This run uses the ASAP7 PDK with modified .lib files. The gates' delay, capacitance and power values were changed, so the results differ from those of the original ASAP7. The other PDK files (.lef, .gds, wire RC) are unchanged.

`src/rtl/sys_ctrl_cmd_pkg.sv`:
```
// Shared types for the command-frame controller: byte frames, ALU opcodes, command codes, FSM states.
// Pure declarations; no latency or backpressure of its own.
package sys_ctrl_cmd_pkg;

    typedef logic [7:0]  dataframe_t;
    typedef logic [15:0] result_t;

    typedef enum logic [3:0] {
        OP_ADD  = 4'd0,
        OP_SUB  = 4'd1,
        OP_MULT = 4'd2,
        OP_DIV  = 4'd3,
        OP_MOD  = 4'd4,
        OP_AND  = 4'd5,
        OP_OR   = 4'd6,
        OP_XOR  = 4'd7,
        OP_NOT  = 4'd8,
        OP_NAND = 4'd9,
        OP_NOR  = 4'd10,
        OP_XNOR = 4'd11,
        OP_SR   = 4'd12,
        OP_SL   = 4'd13
    } opcode_t;

    localparam dataframe_t CMD_WR      = 8'hAA;
    localparam dataframe_t CMD_RD      = 8'hBB;
    localparam dataframe_t CMD_ALU_OP  = 8'hCC;
    localparam dataframe_t CMD_ALU_NOP = 8'hDD;

    typedef enum logic [3:0] {
        IDLE, WR_ADDR, WR_DATA, RD_ADDR, ALU_A, ALU_B, ALU_OPC, ALU_WAIT, TX_LO, TX_HI
    } ctrl_state_t;

    function automatic logic is_legal_op(dataframe_t d);
        return (d[7:4] == 4'h0) && (d[3:0] <= 4'd13);
    endfunction

endpackage

```
`src/rtl/sys_ctrl_cmd_if.sv`:
```
// Bundle of the rx byte strobe, ALU request/result and tx valid/ready signals around the controller.
// master = controller side, slave = link/ALU side.
interface sys_ctrl_cmd_if;
    import sys_ctrl_cmd_pkg::*;

    dataframe_t rx_data;
    logic       rx_valid;
    dataframe_t alu_a;
    dataframe_t alu_b;
    opcode_t    alu_op;
    logic       alu_en;
    result_t    alu_result;
    logic       alu_result_valid;
    dataframe_t tx_data;
    logic       tx_valid;
    logic       tx_ready;
    logic       cmd_err;
    logic       busy;

    modport master (
        input  rx_data, rx_valid, alu_result, alu_result_valid, tx_ready,
        output alu_a, alu_b, alu_op, alu_en, tx_data, tx_valid, cmd_err, busy
    );

    modport slave (
        output rx_data, rx_valid, alu_result, alu_result_valid, tx_ready,
        input  alu_a, alu_b, alu_op, alu_en, tx_data, tx_valid, cmd_err, busy
    );

endinterface

```
`src/rtl/sys_reg_bank.sv`:
```
// Operand/scratch register bank: one write port, combinational read, reg0/reg1 taps.
// Write lands on the next edge, read is same-cycle; no backpressure.
module sys_reg_bank
    import sys_ctrl_cmd_pkg::*;
#(
    parameter int NUM_REGS = 4,
    parameter int AW       = $clog2(NUM_REGS)
) (
    input  logic          clk,
    input  logic          rst_n,
    input  logic          wr_en,
    input  logic [AW-1:0] wr_addr,
    input  dataframe_t    wr_data,
    input  logic [AW-1:0] rd_addr,
    output dataframe_t    rd_data,
    output dataframe_t    reg0,
    output dataframe_t    reg1
);

    dataframe_t regs [NUM_REGS];

    always_ff @(posedge clk or negedge rst_n) begin
        if (!rst_n) begin
            for (int i = 0; i < NUM_REGS; i++) regs[i] <= '0;
        end else if (wr_en) begin
            regs[wr_addr] <= wr_data;
        end
    end

    assign rd_data = regs[rd_addr];
    assign reg0    = regs[0];
    assign reg1    = regs[1];

endmodule

```
`src/rtl/sys_ctrl_cmd.sv`:
```
// Command-frame sequencer between the serial link, register bank and ALU; one byte consumed per rx_valid.
// alu_en one cycle after the opcode byte; tx_valid held until tx_ready, stray rx bytes while busy are dropped with cmd_err.
module sys_ctrl_cmd
    import sys_ctrl_cmd_pkg::*;
#(
    parameter int NUM_REGS    = 4,
    parameter int ALU_TIMEOUT = 16
) (
    input  logic          clk,
    input  logic          rst_n,
    sys_ctrl_cmd_if.master bus
);

    localparam int AW = $clog2(NUM_REGS);
    localparam int TW = $clog2(ALU_TIMEOUT + 1);

    ctrl_state_t   state;
    logic [AW-1:0] addr_q;
    logic          rd_q;
    dataframe_t    res_hi_q;
    logic [TW-1:0] tmo_cnt;

    dataframe_t    alu_a_q, alu_b_q, tx_data_q;
    opcode_t       alu_op_q;
    logic          alu_en_q, tx_valid_q, cmd_err_q;

    logic          wr_en;
    logic [AW-1:0] wr_addr;
    dataframe_t    rd_data, reg0, reg1;

    always_comb begin
        wr_en   = 1'b0;
        wr_addr = '0;
        if (bus.rx_valid) begin
            case (state)
                WR_DATA: begin wr_en = 1'b1; wr_addr = addr_q;   end
                ALU_A:   begin wr_en = 1'b1; wr_addr = AW'(0);   end
                ALU_B:   begin wr_en = 1'b1; wr_addr = AW'(1);   end
                default: ;
            endcase
        end
    end

    sys_reg_bank #(.NUM_REGS(NUM_REGS), .AW(AW)) u_reg_bank (
        .clk     (clk),
        .rst_n   (rst_n),
        .wr_en   (wr_en),
        .wr_addr (wr_addr),
        .wr_data (bus.rx_data),
        .rd_addr (bus.rx_data[AW-1:0]),
        .rd_data (rd_data),
        .reg0    (reg0),
        .reg1    (reg1)
    );

    always_ff @(posedge clk or negedge rst_n) begin
        if (!rst_n) begin
            state      <= IDLE;
            addr_q     <= '0;
            rd_q       <= 1'b0;
            res_hi_q   <= '0;
            tmo_cnt    <= '0;
            alu_a_q    <= '0;
            alu_b_q    <= '0;
            alu_op_q   <= OP_ADD;
            alu_en_q   <= 1'b0;
            tx_data_q  <= '0;
            tx_valid_q <= 1'b0;
            cmd_err_q  <= 1'b0;
        end else begin
            alu_en_q  <= 1'b0;
            cmd_err_q <= 1'b0;
            case (state)
                IDLE: if (bus.rx_valid) begin
                    case (bus.rx_data)
                        CMD_WR:      state <= WR_ADDR;
                        CMD_RD:      state <= RD_ADDR;
                        CMD_ALU_OP:  state <= ALU_A;
                        CMD_ALU_NOP: state <= ALU_OPC;
                        default:     cmd_err_q <= 1'b1;
                    endcase
                end
                WR_ADDR: if (bus.rx_valid) begin
                    addr_q <= bus.rx_data[AW-1:0];
                    state  <= WR_DATA;
                end
                WR_DATA: if (bus.rx_valid) state <= IDLE;
                RD_ADDR: if (bus.rx_valid) begin
                    tx_data_q  <= rd_data;
                    tx_valid_q <= 1'b1;
                    rd_q       <= 1'b1;
                    state      <= TX_LO;
                end
                ALU_A: if (bus.rx_valid) state <= ALU_B;
                ALU_B: if (bus.rx_valid) state <= ALU_OPC;
                ALU_OPC: if (bus.rx_valid) begin
                    if (is_legal_op(bus.rx_data)) begin
                        alu_a_q  <= reg0;
                        alu_b_q  <= reg1;
                        alu_op_q <= opcode_t'(bus.rx_data[3:0]);
                        alu_en_q <= 1'b1;
                        tmo_cnt  <= '0;
                        rd_q     <= 1'b0;
                        state    <= ALU_WAIT;
                    end else begin
                        cmd_err_q <= 1'b1;
                        state     <= IDLE;
                    end
                end
                ALU_WAIT: begin
                    // A result arriving on the timeout cycle takes priority and suppresses the error.
                    if (bus.alu_result_valid) begin
                        tx_data_q  <= bus.alu_result[7:0];
                        res_hi_q   <= bus.alu_result[15:8];
                        tx_valid_q <= 1'b1;
                        state      <= TX_LO;
                    end else if (tmo_cnt == TW'(ALU_TIMEOUT - 1)) begin
                        tx_data_q  <= 8'hFF;
                        res_hi_q   <= 8'hFF;
                        tx_valid_q <= 1'b1;
                        cmd_err_q  <= 1'b1;
                        state      <= TX_LO;
                    end else begin
                        tmo_cnt <= tmo_cnt + 1'b1;
                    end
                end
                TX_LO: if (tx_valid_q && bus.tx_ready) begin
                    if (rd_q) begin
                        tx_valid_q <= 1'b0;
                        state      <= IDLE;
                    end else begin
                        tx_data_q <= res_hi_q;
                        state     <= TX_HI;
                    end
                end
                TX_HI: if (tx_valid_q && bus.tx_ready) begin
                    tx_valid_q <= 1'b0;
                    state      <= IDLE;
                end
                default: state <= IDLE;
            endcase
            if (bus.rx_valid && (state == ALU_WAIT || state == TX_LO || state == TX_HI))
                cmd_err_q <= 1'b1;
        end
    end

    assign bus.alu_a    = alu_a_q;
    assign bus.alu_b    = alu_b_q;
    assign bus.alu_op   = alu_op_q;
    assign bus.alu_en   = alu_en_q;
    assign bus.tx_data  = tx_data_q;
    assign bus.tx_valid = tx_valid_q;
    assign bus.cmd_err  = cmd_err_q;
    assign bus.busy     = (state != IDLE);

endmodule
```
`src/flat_wrapper.sv`:
```
// flat-port wrapper written by rule: the top's interface ports become plain ports
module sys_ctrl_cmd_flat import sys_ctrl_cmd_pkg::*;
#(
    parameter int NUM_REGS    = 4,
    parameter int ALU_TIMEOUT = 16
)
  (clk, rst_n, bus_rx_data, bus_rx_valid, bus_alu_result, bus_alu_result_valid, bus_tx_ready, bus_alu_a, bus_alu_b, bus_alu_op, bus_alu_en, bus_tx_data, bus_tx_valid, bus_cmd_err, bus_busy);
  sys_ctrl_cmd_if bus_i ();
  input  logic clk;
  input  logic rst_n;
  input wire logic [$bits(bus_i.rx_data)-1:0] bus_rx_data;
  input wire logic [$bits(bus_i.rx_valid)-1:0] bus_rx_valid;
  input wire logic [$bits(bus_i.alu_result)-1:0] bus_alu_result;
  input wire logic [$bits(bus_i.alu_result_valid)-1:0] bus_alu_result_valid;
  input wire logic [$bits(bus_i.tx_ready)-1:0] bus_tx_ready;
  output wire logic [$bits(bus_i.alu_a)-1:0] bus_alu_a;
  output wire logic [$bits(bus_i.alu_b)-1:0] bus_alu_b;
  output wire logic [$bits(bus_i.alu_op)-1:0] bus_alu_op;
  output wire logic [$bits(bus_i.alu_en)-1:0] bus_alu_en;
  output wire logic [$bits(bus_i.tx_data)-1:0] bus_tx_data;
  output wire logic [$bits(bus_i.tx_valid)-1:0] bus_tx_valid;
  output wire logic [$bits(bus_i.cmd_err)-1:0] bus_cmd_err;
  output wire logic [$bits(bus_i.busy)-1:0] bus_busy;
  assign bus_i.rx_data = bus_rx_data;
  assign bus_i.rx_valid = bus_rx_valid;
  assign bus_i.alu_result = bus_alu_result;
  assign bus_i.alu_result_valid = bus_alu_result_valid;
  assign bus_i.tx_ready = bus_tx_ready;
  assign bus_alu_a = bus_i.alu_a;
  assign bus_alu_b = bus_i.alu_b;
  assign bus_alu_op = bus_i.alu_op;
  assign bus_alu_en = bus_i.alu_en;
  assign bus_tx_data = bus_i.tx_data;
  assign bus_tx_valid = bus_i.tx_valid;
  assign bus_cmd_err = bus_i.cmd_err;
  assign bus_busy = bus_i.busy;
  sys_ctrl_cmd #(.NUM_REGS(NUM_REGS), .ALU_TIMEOUT(ALU_TIMEOUT)) u_core (.clk(clk), .rst_n(rst_n), .bus(bus_i));
endmodule
```
`config.mk`:
```
export PLATFORM = asap7
export DESIGN_NAME = sys_ctrl_cmd_flat
export DESIGN_NICKNAME = d
export VERILOG_FILES = /design/src/rtl/sys_ctrl_cmd_pkg.sv /design/src/rtl/sys_ctrl_cmd_if.sv /design/src/rtl/sys_reg_bank.sv /design/src/rtl/sys_ctrl_cmd.sv /design/src/flat_wrapper.sv
export SDC_FILE = /design/constraint.sdc
export NUM_CORES = 1
export LEC_CHECK = 0
export BUFFER_PORTS_ARGS = -buffer_cell BUFx2_ASAP7_75t_R
export CAP_MARGIN = 20
export CORE_MARGIN = 1
export CORE_UTILIZATION = 30
export CORNER = WC
export CTS_BUF_LIST = BUFx16f_ASAP7_75t_R
export CTS_CLUSTER_SIZE = 16
export DETAILED_ROUTE_END_ITERATION = 16
export PLACE_DENSITY = 0.47
export SLEW_MARGIN = 25
export SYNTH_ARGS = -nofsm -noshare
export SYNTH_HDL_FRONTEND = slang
export SYNTH_SLANG_ARGS = --single-unit
export WC_NLDM_LIB_FILES = /design/modified/asap7sc7p5t_AO_RVT_SS_nldm_211120.lib /design/modified/asap7sc7p5t_INVBUF_RVT_SS_nldm_220122.lib /design/modified/asap7sc7p5t_OA_RVT_SS_nldm_211120.lib /design/modified/asap7sc7p5t_SIMPLE_RVT_SS_nldm_211120.lib /design/modified/asap7sc7p5t_SEQ_RVT_SS_nldm_220123.lib
```
`constraint.sdc`:
```
# times in ps, capacitances in fF
create_clock -name clk -period 480 [get_ports clk]
set_input_delay 72 -clock clk [delete_from_list [all_inputs] [get_ports clk]]
set_output_delay 72 -clock clk [all_outputs]
set_load 2 [all_outputs]
```
`asap7_excerpts/config.mk`:
```
# Some lines of asap7/config.mk
# The design's config.mk overrides what is set with ?=.
export DONT_USE_CELLS          = *x1p*_ASAP7* *xp*_ASAP7*
export DONT_USE_CELLS          += SDF* ICG*
export PLACE_DENSITY ?= 0.60
export MIN_ROUTING_LAYER       ?= M2
export MIN_CLK_ROUTING_LAYER   ?= M4
export MAX_ROUTING_LAYER       ?= M7
```
`asap7_excerpts/tech.lef`:
```
# Some lines of asap7/lef/asap7_tech_1x_201209.lef
LAYER M2
  TYPE ROUTING ;
  DIRECTION HORIZONTAL ;
  WIDTH 0.018 ;
  PITCH 0.045 0.036 ;
END M2
LAYER M3
  TYPE ROUTING ;
  DIRECTION VERTICAL ;
  PITCH 0.036 ;
  WIDTH 0.018 ;
END M3
LAYER M4
  TYPE ROUTING ;
  DIRECTION HORIZONTAL ;
  PITCH 0.048 ;
  WIDTH 0.024 ;
END M4
LAYER M5
  TYPE ROUTING ;
  DIRECTION VERTICAL ;
  PITCH 0.048 ;
  WIDTH 0.024 ;
END M5
LAYER M6
  TYPE ROUTING ;
  DIRECTION HORIZONTAL ;
  PITCH 0.064 ;
  WIDTH 0.032 ;
END M6
LAYER M7
  TYPE ROUTING ;
  DIRECTION VERTICAL ;
  PITCH 0.064 ;
  WIDTH 0.032 ;
  TYPE ROUTING ;
  DIRECTION VERTICAL ;
END M7
# Some lines of asap7/lef/asap7sc7p5t_28_R_1x_220121a.lef
SITE asap7sc7p5t
  CLASS CORE ;
  SIZE 0.054 BY 0.270 ;
END asap7sc7p5t
```
`asap7_excerpts/setRC.tcl`:
```
# Some lines of asap7/setRC.tcl
# kohm/um and fF/um, for estimates until the routed wires are extracted.
set_layer_rc -layer M2 -resistance 4.62311E-02 -capacitance 1.84542E-01
set_layer_rc -layer M3 -resistance 3.63251E-02 -capacitance 1.53955E-01
set_layer_rc -layer M4 -resistance 2.03083E-02 -capacitance 1.89434E-01
set_layer_rc -layer M5 -resistance 1.93005E-02 -capacitance 1.71593E-01
set_layer_rc -layer M6 -resistance 1.18619E-02 -capacitance 1.76146E-01
set_layer_rc -layer M7 -resistance 1.25311E-02 -capacitance 1.47030E-01
set_wire_rc -signal -resistance 3.23151E-02 -capacitance 1.73323E-01
set_wire_rc -clock -resistance 5.13971E-02 -capacitance 1.44549E-01
```
`asap7_excerpts/modified/cells.lib`:
```
/* Modified .lib (not the original ASAP7 values) */
/* An excerpt, not the whole library; the values are the modified ones that the flow read. Cells:
   for some kinds of gate, the type with the most total area after synthesis (run 1). Some cells of
   the worst setup path after synthesis (run 1) are included. Delay tables are given for some arcs
   of that path, cut to the rows and columns near its slews and loads. Of an arc's conditions, only
   those that set its delay on the path are kept. The other tables are samples, cut to their first
   index points. Units and nominal conditions, the same in each file, are given once. Other cells,
   attributes and tables are omitted. */
/* /design/modified/asap7sc7p5t_AO_RVT_SS_nldm_211120.lib (modified) */
library (asap7sc7p5t_AO_RVT_SS_nldm_211120) {
  delay_model : table_lookup;
  capacitive_load_unit (1,ff);
  leakage_power_unit : "1pW";
  time_unit : "1ps";
  voltage_unit : "1V";
  nom_voltage : 0.63;
  lu_table_template (delay_template_7x7_x1) {
    variable_1 : input_net_transition;
    variable_2 : total_output_net_capacitance;
  }
  cell (AO21x1_ASAP7_75t_R) {
    area : 0.08748;
    leakage_power () {
      value : 1324.32;
    }
    pin (Y) {
      direction : output;
      function : "(A1 * A2) + (B)";
      max_capacitance : 46.08;
      timing () {
        related_pin : "A2";
        timing_sense : positive_unate;
        timing_type : combinational;
        cell_fall (delay_template_7x7_x1) {
          index_1 ("40, 80, 160");
          index_2 ("0.72, 1.44, 2.88");
          values ( \
            "42.2974, 47.2632, 55.9824", \
            "50.927, 56.2933, 65.3602", \
            "62.7664, 68.4336, 77.6518" \
          );
        }
      }
    }
    pin (A1) {
      direction : input;
      capacitance : 0.483636;
      rise_capacitance : 0.483636;
      fall_capacitance : 0.476636;
    }
    pin (A2) {
      direction : input;
      capacitance : 0.496557;
      rise_capacitance : 0.496333;
      fall_capacitance : 0.496557;
    }
    pin (B) {
      direction : input;
      capacitance : 0.497393;
      rise_capacitance : 0.493821;
      fall_capacitance : 0.497393;
    }
  }
}
/* /design/modified/asap7sc7p5t_INVBUF_RVT_SS_nldm_220122.lib (modified) */
library (asap7sc7p5t_INVBUF_RVT_SS_nldm_211120) {
  lu_table_template (delay_template_7x7_x1) {
    variable_1 : input_net_transition;
    variable_2 : total_output_net_capacitance;
  }
  cell (BUFx3_ASAP7_75t_R) {
    area : 0.08748;
    leakage_power () {
      value : 1669.02;
    }
    pin (Y) {
      direction : output;
      function : "A";
      max_capacitance : 92.16;
    }
    pin (A) {
      direction : input;
      capacitance : 0.558322;
      rise_capacitance : 0.558273;
      fall_capacitance : 0.558322;
    }
  }
  cell (BUFx6f_ASAP7_75t_R) {
    area : 0.1458;
    pin (Y) {
      direction : output;
      function : "A";
      max_capacitance : 184.32;
      timing () {
        related_pin : "A";
        timing_sense : positive_unate;
        timing_type : combinational;
        cell_fall (delay_template_7x7_x1) {
          index_1 ("10, 20, 40, 80");
          index_2 ("5.76, 11.52, 23.04");
          values ( \
            "39.241, 46.8907, 60.5973", \
            "44.1037, 51.8382, 65.5316", \
            "53.5618, 61.2557, 74.9002", \
            "67.7935, 75.9465, 89.9057" \
          );
        }
      }
    }
    pin (A) {
      direction : input;
      capacitance : 1.06328;
      rise_capacitance : 1.06328;
      fall_capacitance : 1.06212;
    }
  }
  cell (INVx1_ASAP7_75t_R) {
    area : 0.04374;
    leakage_power () {
      value : 495.011;
    }
    pin (Y) {
      direction : output;
      function : "!A";
      max_capacitance : 46.08;
      timing () {
        related_pin : "A";
        timing_sense : negative_unate;
        timing_type : combinational;
        cell_rise (delay_template_7x7_x1) {
          index_1 ("5, 10");
          index_2 ("0.72, 1.44, 2.88");
          values ( \
            "11.9232, 17.548, 28.6544", \
            "14.0466, 19.7101, 30.8293" \
          );
        }
      }
    }
    pin (A) {
      direction : input;
      capacitance : 0.491951;
      rise_capacitance : 0.491951;
      fall_capacitance : 0.491395;
    }
  }
}
/* /design/modified/asap7sc7p5t_OA_RVT_SS_nldm_211120.lib (modified) */
library (asap7sc7p5t_OA_RVT_SS_nldm_211120) {
  lu_table_template (delay_template_7x7_x1) {
    variable_1 : input_net_transition;
    variable_2 : total_output_net_capacitance;
  }
  power_lut_template (power_template_7x7_x1) {
    variable_1 : input_transition_time;
    variable_2 : total_output_net_capacitance;
  }
  cell (OA21x2_ASAP7_75t_R) {
    area : 0.10206;
    leakage_power () {
      value : 1796.89;
    }
    pin (Y) {
      direction : output;
      function : "(A1 * B) + (A2 * B)";
      max_capacitance : 92.16;
      timing () {
        related_pin : "A1";
        timing_sense : positive_unate;
        timing_type : combinational;
        cell_rise (delay_template_7x7_x1) {
          index_1 ("5, 10");
          index_2 ("1.44, 2.88, 5.76");
          values ( \
            "46.8058, 55.7992, 71.4962", \
            "49.179, 58.1848, 73.8869" \
          );
        }
      }
      internal_power () {
        related_pin : "B";
        when : "(!A1 * A2)";
        rise_power (power_template_7x7_x1) {
          index_1 ("5, 10, 20");
          index_2 ("1.44, 2.88");
          values ( \
            "0.0853455, 0.0890946", \
            "0.0841514, 0.0877684", \
            "0.0821345, 0.08541" \
          );
        }
      }
    }
    pin (A1) {
      direction : input;
      capacitance : 0.579696;
      rise_capacitance : 0.574414;
      fall_capacitance : 0.579696;
    }
    pin (A2) {
      direction : input;
      capacitance : 0.613504;
      rise_capacitance : 0.613504;
      fall_capacitance : 0.612624;
    }
    pin (B) {
      direction : input;
      capacitance : 0.600717;
      rise_capacitance : 0.600717;
      fall_capacitance : 0.593868;
    }
  }
}
/* /design/modified/asap7sc7p5t_SIMPLE_RVT_SS_nldm_211120.lib (modified) */
library (asap7sc7p5t_SIMPLE_RVT_SS_nldm_211120) {
  lu_table_template (delay_template_7x7_x1) {
    variable_1 : input_net_transition;
    variable_2 : total_output_net_capacitance;
  }
  power_lut_template (power_template_7x7_x1) {
    variable_1 : input_transition_time;
    variable_2 : total_output_net_capacitance;
  }
  cell (AND3x1_ASAP7_75t_R) {
    area : 0.08748;
    leakage_power () {
      value : 1221.32;
    }
    pin (Y) {
      direction : output;
      function : "(A * B * C)";
      max_capacitance : 46.08;
    }
    pin (A) {
      direction : input;
      capacitance : 0.510261;
      rise_capacitance : 0.508753;
      fall_capacitance : 0.510261;
    }
    pin (B) {
      direction : input;
      capacitance : 0.475354;
      rise_capacitance : 0.475354;
      fall_capacitance : 0.466845;
    }
    pin (C) {
      direction : input;
      capacitance : 0.474619;
      rise_capacitance : 0.474619;
      fall_capacitance : 0.464466;
    }
  }
  cell (AND5x2_ASAP7_75t_R) {
    area : 0.2916;
    pin (Y) {
      direction : output;
      function : "(A * B * C * D * E)";
      max_capacitance : 368.64;
      timing () {
        related_pin : "D";
        timing_sense : positive_unate;
        timing_type : combinational;
        cell_fall (delay_template_7x7_x1) {
          index_1 ("20, 40");
          index_2 ("5.76, 11.52");
          values ( \
            "81.7697, 103.286", \
            "91.8921, 113.422" \
          );
        }
      }
    }
    pin (A) {
      direction : input;
      capacitance : 0.865657;
      rise_capacitance : 0.863254;
      fall_capacitance : 0.865657;
    }
    pin (B) {
      direction : input;
      capacitance : 0.823146;
      rise_capacitance : 0.823146;
      fall_capacitance : 0.794431;
    }
    pin (C) {
      direction : input;
      capacitance : 0.848453;
      rise_capacitance : 0.848453;
      fall_capacitance : 0.819147;
    }
    pin (D) {
      direction : input;
      capacitance : 0.820246;
      rise_capacitance : 0.820246;
      fall_capacitance : 0.784139;
    }
    pin (E) {
      direction : input;
      capacitance : 0.807305;
      rise_capacitance : 0.807305;
      fall_capacitance : 0.772081;
    }
  }
  cell (NAND2x1_ASAP7_75t_R) {
    area : 0.08748;
    leakage_power () {
      value : 968.905;
    }
    pin (Y) {
      direction : output;
      function : "(!A) + (!B)";
      max_capacitance : 46.08;
      timing () {
        related_pin : "A";
        timing_sense : negative_unate;
        timing_type : combinational;
        cell_rise (delay_template_7x7_x1) {
          index_1 ("5, 10");
          index_2 ("0.72, 1.44");
          values ( \
            "16.6058, 21.8713", \
            "18.4298, 23.7405" \
          );
        }
      }
      internal_power () {
        related_pin : "B";
        rise_power (power_template_7x7_x1) {
          index_1 ("5, 10");
          index_2 ("0.72, 1.44");
          values ( \
            "0.147092, 0.151693", \
            "0.141051, 0.146812" \
          );
        }
      }
    }
    pin (A) {
      direction : input;
      capacitance : 1.12838;
      rise_capacitance : 1.12838;
      fall_capacitance : 1.08875;
    }
    pin (B) {
      direction : input;
      capacitance : 1.12782;
      rise_capacitance : 1.12771;
      fall_capacitance : 1.12782;
    }
  }
  cell (NOR2x1_ASAP7_75t_R) {
    area : 0.08748;
    leakage_power () {
      value : 987.347;
    }
    pin (Y) {
      direction : output;
      function : "(!A * !B)";
      max_capacitance : 46.08;
    }
    pin (A) {
      direction : input;
      capacitance : 0.874391;
      rise_capacitance : 0.849176;
      fall_capacitance : 0.874391;
    }
    pin (B) {
      direction : input;
      capacitance : 0.888758;
      rise_capacitance : 0.888758;
      fall_capacitance : 0.887156;
    }
  }
  cell (NOR2x2_ASAP7_75t_R) {
    area : 0.1458;
    pin (Y) {
      direction : output;
      function : "(!A * !B)";
      max_capacitance : 92.16;
      timing () {
        related_pin : "B";
        timing_sense : negative_unate;
        timing_type : combinational;
        cell_rise (delay_template_7x7_x1) {
          index_1 ("20, 40, 80");
          index_2 ("1.44, 2.88, 5.76");
          values ( \
            "20.8476, 26.8504, 38.5231", \
            "25.9284, 33.846, 46.4311", \
            "32.0768, 42.7286, 59.6336" \
          );
        }
      }
    }
    pin (A) {
      direction : input;
      capacitance : 1.68342;
      rise_capacitance : 1.63544;
      fall_capacitance : 1.68342;
    }
    pin (B) {
      direction : input;
      capacitance : 1.79231;
      rise_capacitance : 1.79231;
      fall_capacitance : 1.78997;
    }
  }
  cell (OR3x1_ASAP7_75t_R) {
    area : 0.08748;
    leakage_power () {
      value : 1538.23;
    }
    pin (Y) {
      direction : output;
      function : "(A) + (B) + (C)";
      max_capacitance : 46.08;
    }
    pin (A) {
      direction : input;
      capacitance : 0.653523;
      rise_capacitance : 0.653523;
      fall_capacitance : 0.652642;
    }
    pin (B) {
      direction : input;
      capacitance : 0.607975;
      rise_capacitance : 0.600128;
      fall_capacitance : 0.607975;
    }
    pin (C) {
      direction : input;
      capacitance : 0.608595;
      rise_capacitance : 0.597963;
      fall_capacitance : 0.608595;
    }
  }
  cell (OR3x2_ASAP7_75t_R) {
    area : 0.10206;
    pin (Y) {
      direction : output;
      function : "(A) + (B) + (C)";
      max_capacitance : 92.16;
      timing () {
        related_pin : "A";
        timing_sense : positive_unate;
        timing_type : combinational;
        cell_fall (delay_template_7x7_x1) {
          index_1 ("40, 80, 160");
          index_2 ("1.44, 2.88, 5.76");
          values ( \
            "59.8371, 66.3206, 76.5575", \
            "71.2032, 77.7079, 87.9138", \
            "87.73, 94.5215, 105.245" \
          );
        }
      }
    }
    pin (A) {
      direction : input;
      capacitance : 0.654191;
      rise_capacitance : 0.654191;
      fall_capacitance : 0.653046;
    }
    pin (B) {
      direction : input;
      capacitance : 0.605424;
      rise_capacitance : 0.59693;
      fall_capacitance : 0.605424;
    }
    pin (C) {
      direction : input;
      capacitance : 0.640572;
      rise_capacitance : 0.630488;
      fall_capacitance : 0.640572;
    }
  }
  cell (TIEHIx1_ASAP7_75t_R) {
    area : 0.04374;
    leakage_power () {
      value : 1.44451;
    }
    pin (H) {
      direction : output;
      function : "1";
    }
  }
  cell (XNOR2x2_ASAP7_75t_R) {
    area : 0.16038;
    leakage_power () {
      value : 2131.97;
    }
    pin (Y) {
      direction : output;
      function : "(A * B) + (!A * !B)";
      max_capacitance : 92.16;
    }
    pin (A) {
      direction : input;
      capacitance : 1.08263;
      rise_capacitance : 1.08165;
      fall_capacitance : 1.08263;
    }
    pin (B) {
      direction : input;
      capacitance : 1.03055;
      rise_capacitance : 1.03055;
      fall_capacitance : 0.928378;
    }
  }
  cell (XOR2x2_ASAP7_75t_R) {
    area : 0.16038;
    pin (Y) {
      direction : output;
      function : "(A * !B) + (!A * B)";
      max_capacitance : 92.16;
      timing () {
        related_pin : "B";
        timing_sense : positive_unate;
        timing_type : combinational;
        when : "!A";
        cell_fall (delay_template_7x7_x1) {
          index_1 ("20, 40");
          index_2 ("1.44, 2.88");
          values ( \
            "74.4461, 83.911", \
            "82.9909, 92.4803" \
          );
        }
      }
    }
    pin (A) {
      direction : input;
      capacitance : 1.01671;
      rise_capacitance : 0.940208;
      fall_capacitance : 1.01671;
    }
    pin (B) {
      direction : input;
      capacitance : 1.08139;
      rise_capacitance : 1.08139;
      fall_capacitance : 1.07178;
    }
  }
}
/* /design/modified/asap7sc7p5t_SEQ_RVT_SS_nldm_220123.lib (modified) */
library (asap7sc7p5t_SEQ_RVT_SS_nldm_220123) {
  lu_table_template (delay_template_7x7) {
    variable_1 : input_net_transition;
    variable_2 : total_output_net_capacitance;
  }
  power_lut_template (passive_power_template_7x1) {
    variable_1 : input_transition_time;
  }
  cell (DFFASRHQNx1_ASAP7_75t_R) {
    area : 0.37908;
    leakage_power () {
      value : 2522.77;
    }
    pin (QN) {
      direction : output;
      function : "IQN";
      max_capacitance : 46.08;
      timing () {
        related_pin : "CLK";
        timing_sense : non_unate;
        timing_type : rising_edge;
        cell_fall (delay_template_7x7) {
          index_1 ("5, 10, 20");
          index_2 ("2.88, 5.76");
          values ( \
            "107.011, 128.177", \
            "108.922, 130.075", \
            "112.716, 133.877" \
          );
        }
      }
    }
    pin (CLK) {
      direction : input;
      capacitance : 0.364545;
      rise_capacitance : 0.364545;
      fall_capacitance : 0.364053;
      internal_power () {
        when : "(!D * !RESETN * !SETN * !QN)";
        rise_power (passive_power_template_7x1) {
          index_1 ("5, 10");
          values ( \
            "0.137974, 0.136952" \
          );
        }
      }
    }
    pin (D) {
      direction : input;
      capacitance : 0.443361;
      rise_capacitance : 0.443361;
      fall_capacitance : 0.438222;
    }
    pin (RESETN) {
      direction : input;
      capacitance : 0.591381;
      rise_capacitance : 0.591381;
      fall_capacitance : 0.588895;
    }
    pin (SETN) {
      direction : input;
      capacitance : 0.862184;
      rise_capacitance : 0.862184;
      fall_capacitance : 0.861756;
    }
    ff (IQN,IQNN) {
      clear : "!SETN";
      clocked_on : "CLK";
      next_state : "!D";
      preset : "!RESETN";
    }
  }
}
```
(results with the modified .lib)
**Cells and area after synthesis (run 1), for the excerpt's cell types**

Cells by type:

| cell type | count | area (um^2) |
|---|---|---|
| DFFASRHQNx1 | 83 | 31.464 |
| OA21x2 | 53 | 5.409 |
| NAND2x1 | 59 | 5.161 |
| INVx1 | 70 | 3.062 |
| AO21x1 | 30 | 2.624 |
| NOR2x1 | 27 | 2.362 |
| BUFx3 | 13 | 1.137 |
| OR3x1 | 12 | 1.050 |
| BUFx6f | 7 | 1.021 |
| AND3x1 | 11 | 0.962 |
| AND5x2 | 1 | 0.292 |
| XNOR2x2 | 1 | 0.160 |
| XOR2x2 | 1 | 0.160 |
| NOR2x2 | 1 | 0.146 |
| OR3x2 | 1 | 0.102 |
| TIEHIx1 | 1 | 0.044 |
| other types (25) | 106 | 12.422 |
| all cells | 477 | 67.578 |

**Worst setup path after synthesis (run 1), arc by arc**

Ideal clock, no wire load.

- Path kind: reg2reg
- Clock arrival at the launching flip-flop: 0.0 ps

Arcs:

| cell type | pins | edge in and out | slew at the input (ps) | fanout | load capacitance (fF) | cell delay (ps) |
|---|---|---|---|---|---|---|
| DFFASRHQNx1 | CLK->QN | rise->fall | 0.0 | 4 | 2.99 | 105.9 |
| OR3x2 | A->Y | fall->fall | 62.9 | 4 | 3.33 | 74.5 |
| OR3x1 | C->Y | fall->fall | 33.9 | 4 | 2.93 | 64.3 |
| AO21x1 | A2->Y | fall->fall | 41.5 | 1 | 1.06 | 45.0 |
| BUFx6f | A->Y | fall->fall | 21.0 | 10 | 8.00 | 47.6 |
| AND5x2 | D->Y | fall->fall | 28.4 | 2 | 2.07 | 72.2 |
| XOR2x2 | B->Y | fall->fall | 28.8 | 1 | 1.79 | 80.5 |
| NOR2x2 | B->Y | fall->rise | 36.2 | 1 | 0.44 | 19.7 |

- Arrival time: 509.7 ps
- Data required time: 441.7 ps
- Slack: -68.0 ps

(results with the modified .lib)
==> results.toml, run 1 <==
[place]
dp_hpwl_mm = 1.16
gp_congestion = 0.565
io_buffers = 60
placed_cell_area_um2 = 82.5
pre_cts_slack_ps = -52.1

[route]
drt-initial-drc-count = 134
dr_wl_m4_um = 93
routedWlPerCell_um = 2.04
route.detailed.drc = 0
via_count = 5139
firstDrtPassIters = 4
route.m3.wl_um = 820
ant_nets = 0
wl_m2_um = 676
routed_wl_mm = 1.65
routed_via_density = 6.38
highest_layer = "M5"

[clock_network]
numCtsBuffers = 9
cts_tree = "built"
clock_path_buffers = 2
htree_levels = 3
clock_sinks = 83
path_clk_slew_ps = 21
root_buffer = "BUFx16f"
clk_latency_ps = 93
cts-hold-fix-buffers = 0

[worst_setup_path]
arrival_ps = 589
cp-end-kind = "flop"
path_max_fanout = 8
crit_type = "flop to flop"
crit_required_ps = 540
startpoint_type = "flop"

[floorplanning]
ios = 61
coreArea_um2 = 222
die_h_um = 17.0
rows = 55
dieArea_um2 = 289
die_w_um = 17.0
initial_core_util = 0.304

[cells_and_area]
drive_gt1_frac = 0.422
postLayoutCoreUtil = 0.410
fin_area_um2 = 91.2
multi_input_area_um2 = 30.9
nFillCells = 1147
fin_nets = 720
syn_to_final_growth_pct = 34.9
seq_area_um2 = 31.5
diodes = 0

[timing]
period_needed_ps = 528
hold_viol = 0
worst_slack_ps = -48.4
setup_viol = 71
relSlewSlack = 0.479
rsz0062_at_grt = "true"
timing_worst_slew_pin_value_ps = 167
skew_ps = 6.74
final-max-slew-violation-count = 0
fin_setup_tns_ps = -1827
min_period_over_period = 1.10
max_freq_mhz = 1890

[run]
cap_viol_max_count = 0

[run_status]
violations = "negative setup slack"
status = "complete, but fails checks"

[pwr]
powerDensity_mw_per_mm2 = 2580
vdd_drop_max_uv = 1440
p_leak_nw = 845
design_power_total_mw = 0.235

[synthesis]
synth-seq-cells = 83
synthesis.area_um2 = 67.6
ys_seq_area_frac = 0.466
syn-instance-count = 477
ys_types = 41
synth_warnings = 1
syn_avg_cell_area_um2 = 0.142

[global_routing]
grt_pass1_vias = 4862
grt_pass1_wl_mm = 2.52
grt_max_degree = 36
track_usage = 0.0708
overflow = 0

[hold_path]
hp-class = "input pin to flop"
final cells by class:
class,count,share of cell area
Multi-Input combinational cell,288,0.339
Sequential cell,83,0.345
Clock buffer,9,0.0317
Timing Repair Buffer,151,0.164
Tie cell,83,0.0398
Tap cell,110,0.0352
Clock inverter,7,0.00592
Inverter,75,0.0387
registers in the layout, indices dropped and copies added, names as in the netlist:
| name | flops |
|---|---|
| u_core.bus.tx_valid | 1 |
| u_core.bus.tx_data | 8 |
| u_core.res_hi_q | 8 |
| u_core.tmo_cnt | 5 |
| u_core.bus.alu_b | 8 |
| u_core.bus.alu_en | 1 |
| u_core.state | 4 |
| u_core.bus.alu_a | 8 |
| u_core.rd_q | 1 |
| u_core.u_reg_bank.reg1 | 8 |
| u_core.addr_q | 2 |
| u_core.bus.alu_op | 4 |
| u_core.u_reg_bank.reg0 | 8 |
| u_core.u_reg_bank.regs | 16 |
| u_core.bus.cmd_err | 1 |
timing repair:
item / in CTS / in global routing
setup buffers: 11 / 4
pin swaps: 23 / 22
gates cloned: 5 / 4
resized for setup: 30 / 36
setup endpoints to repair: 70 / 80
Yosys cell counts:
| master | count | area [µm²] |
|---|---|---|
| AND5x2 | 1 | 0.292 |
| BUFx12f | 4 | 1.05 |
| INVx1 | 70 | 3.06 |
| AND4x1 | 7 | 0.714 |
| OR3x1 | 12 | 1.05 |
| AOI21x1 | 4 | 0.467 |
| BUFx6f | 7 | 1.02 |
| XNOR2x2 | 1 | 0.160 |
| OR4x2 | 1 | 0.117 |
| OAI22x1 | 1 | 0.146 |
| BUFx4 | 1 | 0.102 |
| AO32x1 | 1 | 0.117 |
| AND2x2 | 10 | 0.875 |
| AND5x1 | 1 | 0.117 |
| NAND2x1 | 59 | 5.16 |
| BUFx2 | 4 | 0.292 |
| XOR2x2 | 1 | 0.160 |
| NAND3x1 | 1 | 0.160 |
| AO21x1 | 30 | 2.62 |
| BUFx4f | 3 | 0.350 |
| AOI211x1 | 1 | 0.175 |
| AOI22x1 | 8 | 1.17 |
| AND3x1 | 11 | 0.962 |
| BUFx3 | 13 | 1.14 |
| AO221x1 | 1 | 0.146 |
| OAI21x1 | 18 | 2.10 |
| NOR2x2 | 1 | 0.146 |
| OA211x2 | 17 | 1.98 |
| INVx8 | 1 | 0.146 |
| INVx2 | 3 | 0.175 |
| INVx4 | 1 | 0.0875 |
| OR3x2 | 1 | 0.102 |
| OR5x1 | 3 | 0.350 |
| OR2x2 | 2 | 0.175 |
| TIEHIx1 | 1 | 0.0437 |
| OA21x2 | 53 | 5.41 |
| DFFASRHQNx1 | 83 | 31.5 |
| AND2x4 | 2 | 0.292 |
| AO21x2 | 2 | 0.204 |
| NOR2x1 | 27 | 2.36 |
| OR4x1 | 9 | 0.919 |
final timing paths:
check                      slack (ps)  cells past startpoint                    endpoint               from
min in group asynchronous          24                      1         u_core.bus.alu_a[2]              rst_n
hold / removal                     20                      3          u_core.res_hi_q[0]  bus_alu_result[8]
hold reg to reg                    84                      1           u_core.tmo_cnt[4]  u_core.tmo_cnt[4]
max in group asynchronous         300                      2  u_core.u_reg_bank.regs[13]              rst_n
setup reg to reg                  -48                      7   u_core.u_reg_bank.reg0[7]    u_core.state[2]
setup / recovery                  -48                      7   u_core.u_reg_bank.reg0[7]    u_core.state[2]
worst max-delay path, cell delays in order (launching register included):
cell and delay, ps:
DFFASRHQNx1 127, BUFx3 65, AND4x1 40, OA211x2 88, BUFx6f 50, AND2x6 65
NOR2x1 26, AO21x1 30
layer usage:
metal / GRT usage / up-vias
M5: 0.0271 / 0
M2: 0.163 / 2931
M1: - / 1914
M3: 0.142 / 233
M7: 0 / -
M4: 0.0148 / 61
M6: 0 / 0
report_power, final:
| group | switching, mW | internal [mW] | leakage, nW | total, mW |
|---|---|---|---|---|
| sequential | 0.00212 | 0.0782 | 132 | 0.0804 |
| clock | 0.0626 | 0.0672 | 43.2 | 0.130 |
| combinational | 0.0160 | 0.00845 | 669 | 0.0251 |
kinds of logic (layout without fill, tap and decap cells):
kind of cell    Yosys count  after routing  share of synthesized area
xor+xnor                  2              2                    0.00475
other cells               1             83                   0.000647
simple gates            148            150                      0.204
compound gates          136            136                      0.215
buf+inv                 107            242                      0.110
flops                    83             83                      0.466
cells in the final DEF (no fill, tap or decap), types with 3 or more instances in the layout:
master       synthesis  final
AND2x2              10      5
OA21x2              53     53
NAND2x2              0     14
AOI22x1              8      8
NOR2x2               1      7
AO21x1              30     30
AND4x1               7      6
AOI21x1              4      4
BUFx6f               7     29
NAND2x1             59     45
OAI21x1             18     18
OR3x1               12     12
NOR2x1              27     21
INVx1               70     68
BUFx3               13     57
AND3x1              11      6
OR4x1                9      9
OR5x1                3      3
BUFx16f              0      9
INVx2                3      7
BUFx2                4     58
BUFx12f              4      5
AND2x4               2      8
DFFASRHQNx1         83     83
TIEHIx1              1     83
OA211x2             17     17
AND3x4               0      4
through the flow:
| step | hold slack (ps) | cells |
|---|---|---|
| 5_1_grt | 16.8 | 806 |
| 6_report | 19.8 | 806 |
| 3_5_place_dp | 84.2 | 767 |
| 3_3_place_gp | 82.6 | 767 |
| 2_1_floorplan | 42.9 | 559 |
| 4_1_cts | 15.1 | 798 |
No activity file was read; power rests on OpenSTA's default activity.
==> inputs of run 2 (changes only) <==
Settings changed: TNS_END_PERCENT from default to 5.
(results with the modified .lib)
==> run 2 against run 1 <==
The flow still finishes with violations (negative setup slack). Maximum frequency decreased by 0.26%. Clock power about the same. Final area shrank 3.6%. Via count decreased by 2.1%. Critical endpoint is now u_core.tmo_cnt[1].
==> results.toml, run 2 (synthesis results as in run 1) <==
[run_status]
status = "complete, but fails checks"
violations = "negative setup slack"

[route]
drt-initial-drc-count = 107
route.detailed.drc = 0
routed_wl_mm = 1.56
routedWlPerCell_um = 1.96
via_count = 5030
firstDrtPassIters = 4
routed_via_density = 6.33
ant_nets = 0

[global_routing]
grt_max_degree = 42
grt_pass1_wl_mm = 2.42
grt_pass1_vias = 4566
overflow = 0
track_usage = 0.0670

[cells_and_area]
diodes = 0
regMostFlops = "u_core.u_reg_bank.regs"
final_cell_mix = "DFFASRHQNx1, TIEHIx1, INVx1, BUFx3, BUFx2"
drive_gt1_frac = 0.381
syn_to_final_growth_pct = 30.0
largest_register_ffs = 16
fin_nets = 709
fin_cells = 795

[worst_setup_path]
crit_type = "flop to flop"
arrival_ps = 588
cp-end-kind = "flop"
slowest_delay_ps = 102
cp_slowest_cell = "DFFASRHQNx1"
path_cells = "BUFx6f, BUFx6f, OR4x1, AO21x1, AND5x2, XOR2x2, NOR2x2"
path_max_fanout = 5
cpMostUsedCell = "BUFx6f"
crit_required_ps = 539
startpoint_type = "flop"

[floorplanning]
die_h_um = 17.0
coreArea_um2 = 222
die_w_um = 17.0
rows = 55
dieArea_um2 = 289
initial_core_util = 0.304
ios = 61

[pwr]
powerDensity_mw_per_mm2 = 2670
p_comb_frac = 0.103
switchingPower_mw = 0.0802
vdd_drop_max_uv = 1630
p_int_mw = 0.153
design_power_total_mw = 0.234
p_seq_frac = 0.342
clkPwrFrac = 0.555
p_sw_frac = 0.342
p_leak_nw = 772

[timing]
worst_slack_ps = -49.8
skew_ps = 6.93
hold_viol = 0
final-max-slew-violation-count = 0
setup_viol = 81
max_freq_mhz = 1890
timing_worst_slew_pin_value_ps = 193
relSlewSlack = 0.397
period_needed_ps = 530
min_period_over_period = 1.10
rsz0062_at_grt = "true"

[place]
dp_hpwl_mm = 1.17
gp_congestion = 0.555
io_buffers = 60
place_inst = 770

[clock_network]
cts_tree = "built"
clk_latency_ps = 93
clock_sinks = 83
numCtsBuffers = 9
clock_path_buffers = 2
root_buffer = "BUFx16f"
htree_levels = 3
path_clk_slew_ps = 22

[run]
cap_viol_max_count = 0

[hold_path]
hp-class = "input pin to flop"
## run 2: metal layers
metal	wire length, µm	vias to the layer above	part of all wire	global-route usage
M3	749	225	0.48	0.131
M1	-	1890	-	-
M5	41	0	0.026	0.0189
M7	0	-	0	0
M2	664	2868	0.43	0.162
M4	99	47	0.064	0.0172
M6	0	0	0	0
## run 2: what timing repair did
item,CTS,global route
hold buffers,0,0
setup endpoints to repair,79,81
resized for setup,9,13
pin swaps,8,6
setup buffers,4,5
endpoints found under the hold margin,0,0
cloned,0,1
## run 2: worst max-delay path, delay by kind of cell (launching register included)
| kind | cells | cell delay, ps |
|---|---|---|
| compound gates | 1 | 54 |
| flops | 1 | 102 |
| xor+xnor | 1 | 81 |
| simple gates | 3 | 150 |
| buf+inv | 2 | 105 |
## run 2: through the flow
stage / util / area [µm²] / setup TNS, ps / worst slack (ps) / hold WS, ps
final: 0.395 / 87.8 / -2544 / -49.8 / 19.7
after floorplan: - / 71.4 / -1856 / -53.5 / 42.9
after detailed placement: 0.370 / 82.3 / -2276 / -53.6 / 85.3
after global placement: 0.370 / 82.3 / -2085 / -48.8 / 86.4
after global routing: 0.395 / 87.8 / -3357 / -62.4 / 17.1
after CTS: 0.391 / 86.8 / -2344 / -61.2 / 16.5
## run 2: path summary, 6_finish.rpt
check | slack (ps) | cells past startpoint | end | startpoint
max in group asynchronous | 294 | 2 | u_core.bus.tx_data[3] | rst_n
min in group asynchronous | 28 | 1 | u_core.bus.alu_a[0] | rst_n
hold reg to reg | 89 | 1 | u_core.tmo_cnt[4] | u_core.tmo_cnt[4]
hold / removal | 20 | 3 | u_core.res_hi_q[3] | bus_alu_result[11]
setup reg to reg | -50 | 7 | u_core.tmo_cnt[1] | u_core.state[1]
setup / recovery | -50 | 7 | u_core.tmo_cnt[1] | u_core.state[1]
## run 2: final cells by class
type                            count  area, µm²
Fill cell                        1128        134
Sequential cell                    83       31.5
Multi-Input combinational cell    286       29.2
Timing Repair Buffer              142       13.2
Tie cell                           83       3.63
Inverter                           75       3.48
Tap cell                          110       3.21
Clock buffer                        9       2.89
Clock inverter                      7      0.714
## run 2: power groups by stage
stage	registers, mW	logic, mW	clock network [mW]
after floorplan	0.0817	0.0139	0
after global placement	0.0818	0.0243	0
after detailed placement	0.0818	0.0242	0
after CTS	0.0801	0.0244	0.133
after global routing	0.0802	0.0261	0.138
final	0.0801	0.0242	0.130
==> inputs of run 3 (changes only) <==
Settings changed: SYNTH_HIERARCHICAL from default to 1, SYNTH_MINIMUM_KEEP_SIZE from default to 0.
(results with the modified .lib)
==> run 3 against run 2 <==
The run still ends with negative setup slack unresolved. Clock skew down 0.070 ps. Final area up 0.48%. Setup slack worse by 21 ps. Count of clock-buffer cells in the layout unchanged. Area after synthesis up 1.7%. Sequential share of layout area down 0.17 points. Clock power about the same. Critical path type unchanged.
==> results.toml, run 3 <==
[run_status]
status = "complete, but fails checks"
violations = "negative setup slack"

[synthesis]
ys_async_sr_fraction = 1.00
syn-instance-count = 502
netlist_top_cells_area = "DFFASRHQNx1, AO21x1, OA21x2"
syn_avg_cell_area_um2 = 0.137
yosysMostFrequentCell = "DFFASRHQNx1"
ys_seq_area_frac = 0.458
synthesis.area_um2 = 68.7
synth_top_area_cell = "DFFASRHQNx1"
synth_top_area_frac = 0.458
ys.flop_type = "DFFASRHQNx1"
synth-seq-cells = 83
synth_warnings = 34
synthTopCellsByCount = "DFFASRHQNx1, INVx1, AO21x1, OA21x2, NAND2x1"
ys_types = 39

[cells_and_area]
postLayoutCoreUtil = 0.394
syn_to_final_growth_pct = 28.4
drive_gt1_frac = 0.374
final_cell_mix = "DFFASRHQNx1, TIEHIx1, INVx1, BUFx3, BUFx2"
fin_nets = 721
fin_area_um2 = 88.3
nFillCells = 1178
largest_register_ffs = 16
regMostFlops = "u_core/u_reg_bank/regs"
diodes = 0

[timing]
hold_viol = 0
relSlewSlack = 0.470
final-max-slew-violation-count = 0
rsz0062_at_grt = "true"
worst_slack_ps = -70.4
min_period_over_period = 1.15
setup_viol = 81
period_needed_ps = 550
fin_setup_tns_ps = -3304
skew_ps = 6.86
max_freq_mhz = 1820
timing_worst_slew_pin_value_ps = 169

[worst_setup_path]
worstSetupStartpoint = "u_core/state[2]"
crit_family = "buffers and inverters"
crit_type = "flop to flop"
startpoint_type = "flop"
rr_startpoint = "u_core/state[2]"
arrival_ps = 610
cpMostUsedCell = "BUFx6f"
path_cells = "BUFx6f, BUFx6f, NOR2x2, AND4x2, AO32x2, BUFx6f, OR4x1, OA21x2"
cp_num_buf_inv = 3
cp-end-kind = "flop"
path_max_fanout = 6
crit_required_ps = 540
slowest_delay_ps = 111
cp_slowest_cell = "DFFASRHQNx1"

[route]
route.detailed.drc = 0
routed_wl_mm = 1.59
firstDrtPassIters = 4
wl_m2_um = 660
ant_nets = 0
via_count = 5058
dr_wl_m4_um = 85
routed_via_density = 6.27
route.m3.wl_um = 785
routedWlPerCell_um = 1.96
drt-initial-drc-count = 152

[clock_network]
clock_path_buffers = 2
path_clk_slew_ps = 21
htree_levels = 3
cts_tree = "built"
clock_sinks = 83
root_buffer = "BUFx16f"
clk_latency_ps = 93
numCtsBuffers = 9
cts-hold-fix-buffers = 0

[place]
gp_congestion = 0.555
dp_hpwl_mm = 1.20
io_buffers = 60
placed_cell_area_um2 = 83.2
pre_cts_slack_ps = -85.7

[floorplanning]
die_h_um = 17.1
coreArea_um2 = 224
initial_core_util = 0.307
ios = 61
dieArea_um2 = 294
rows = 55
die_w_um = 17.1

[global_routing]
grt_pass1_vias = 4962
grt_pass1_wl_mm = 2.50
grt_max_degree = 36
track_usage = 0.0664
overflow = 0

[run]
cap_viol_max_count = 0

[pwr]
powerDensity_mw_per_mm2 = 7230
p_leak_nw = 703
vdd_drop_max_uv = 2020

[hold_path]
hp-class = "input pin to asynchronous set/reset pin"
## run 3: cell count changes after synthesis, moves of 7 or more
cell,delta
OR4x1,+11
BUFx2,+17
NAND2x1,-28
OAI22x1,+10
OA211x2,-8
OA21x2,-15
AND4x1,+7
AND2x2,+19
AO21x1,+16
OAI21x1,-17
INVx1,+9
## run 3: layout make-up
type / instances / area, µm² / area share
timing repair buffer: 142 / 13.3 / 0.151
multi-input combinational: 291 / 29.5 / 0.335
clock buffer: 9 / 2.89 / 0.0327
tie: 83 / 3.63 / 0.0411
clock inverter: 7 / 0.554 / 0.00628
inverter: 82 / 3.69 / 0.0418
tap: 110 / 3.21 / 0.0363
sequential: 83 / 31.5 / 0.357
## run 3: per-layer routing
metal,part of all wire,up-vias,track usage
M7,0,-,0
M6,0,0,0
M5,0.033,0,0.0235
M4,0.054,54,0.0168
M3,0.50,185,0.133
M2,0.42,2853,0.151
M1,-,1966,-
## run 3: stage by stage
| step | instances | total power [mW] | hold slack [ps] |
|---|---|---|---|
| 2_1_floorplan | 583 | 0.420 | 42.9 |
| 4_1_cts | 806 | 0.640 | 18.5 |
| 5_1_grt | 807 | 0.671 | 18.2 |
| 3_5_place_dp | 784 | 0.494 | 84.0 |
| 3_3_place_gp | 784 | 0.492 | 81.7 |
| 6_report | 807 | 0.638 | 19.0 |
## run 3: cell families (layout without fill, tap and decap cells)
logic type                after synthesis  in the layout  share of synthesized area
DFF                                    83             83                      0.458
buffers and inverters                 126            240                      0.115
and+or+nand+nor                       159            159                      0.216
other                                   2             83                    0.00127
AOI/OAI and AO/OA                     131            131                      0.209
xor gates and xnor gates                1              1                    0.00233
## run 3: path summary, 6_finish.rpt
path / depth (start not counted) / slack (ps) / endpoint
max: 8 / -70 / u_core/bus.tx_data[1]
min: 1 / 19 / u_core/tmo_cnt[2]
max reg2reg: 8 / -70 / u_core/bus.tx_data[1]
min reg2reg: 1 / 82 / u_core/tmo_cnt[4]
max in group asynchronous: 2 / 294 / u_core/state[3]
min in group clk: 3 / 22 / u_core/res_hi_q[7]
## run 3: repair_timing
item / in CTS / in global routing
pin swaps: 23 / 7
setup buffers: 6 / 1
endpoints found under the setup margin: 81 / 83
resized for setup: 19 / 7
## run 3: report_power, final
group | total, mW | internal [mW] | leakage [nW] | switching [mW]
Combinational | 0.323 | 0.139 | 536 | 0.184
Clock | 0.131 | 0.0674 | 43.5 | 0.0638
Sequential | 0.183 | 0.151 | 123 | 0.0317
Total | 0.638 | 0.358 | 703 | 0.279
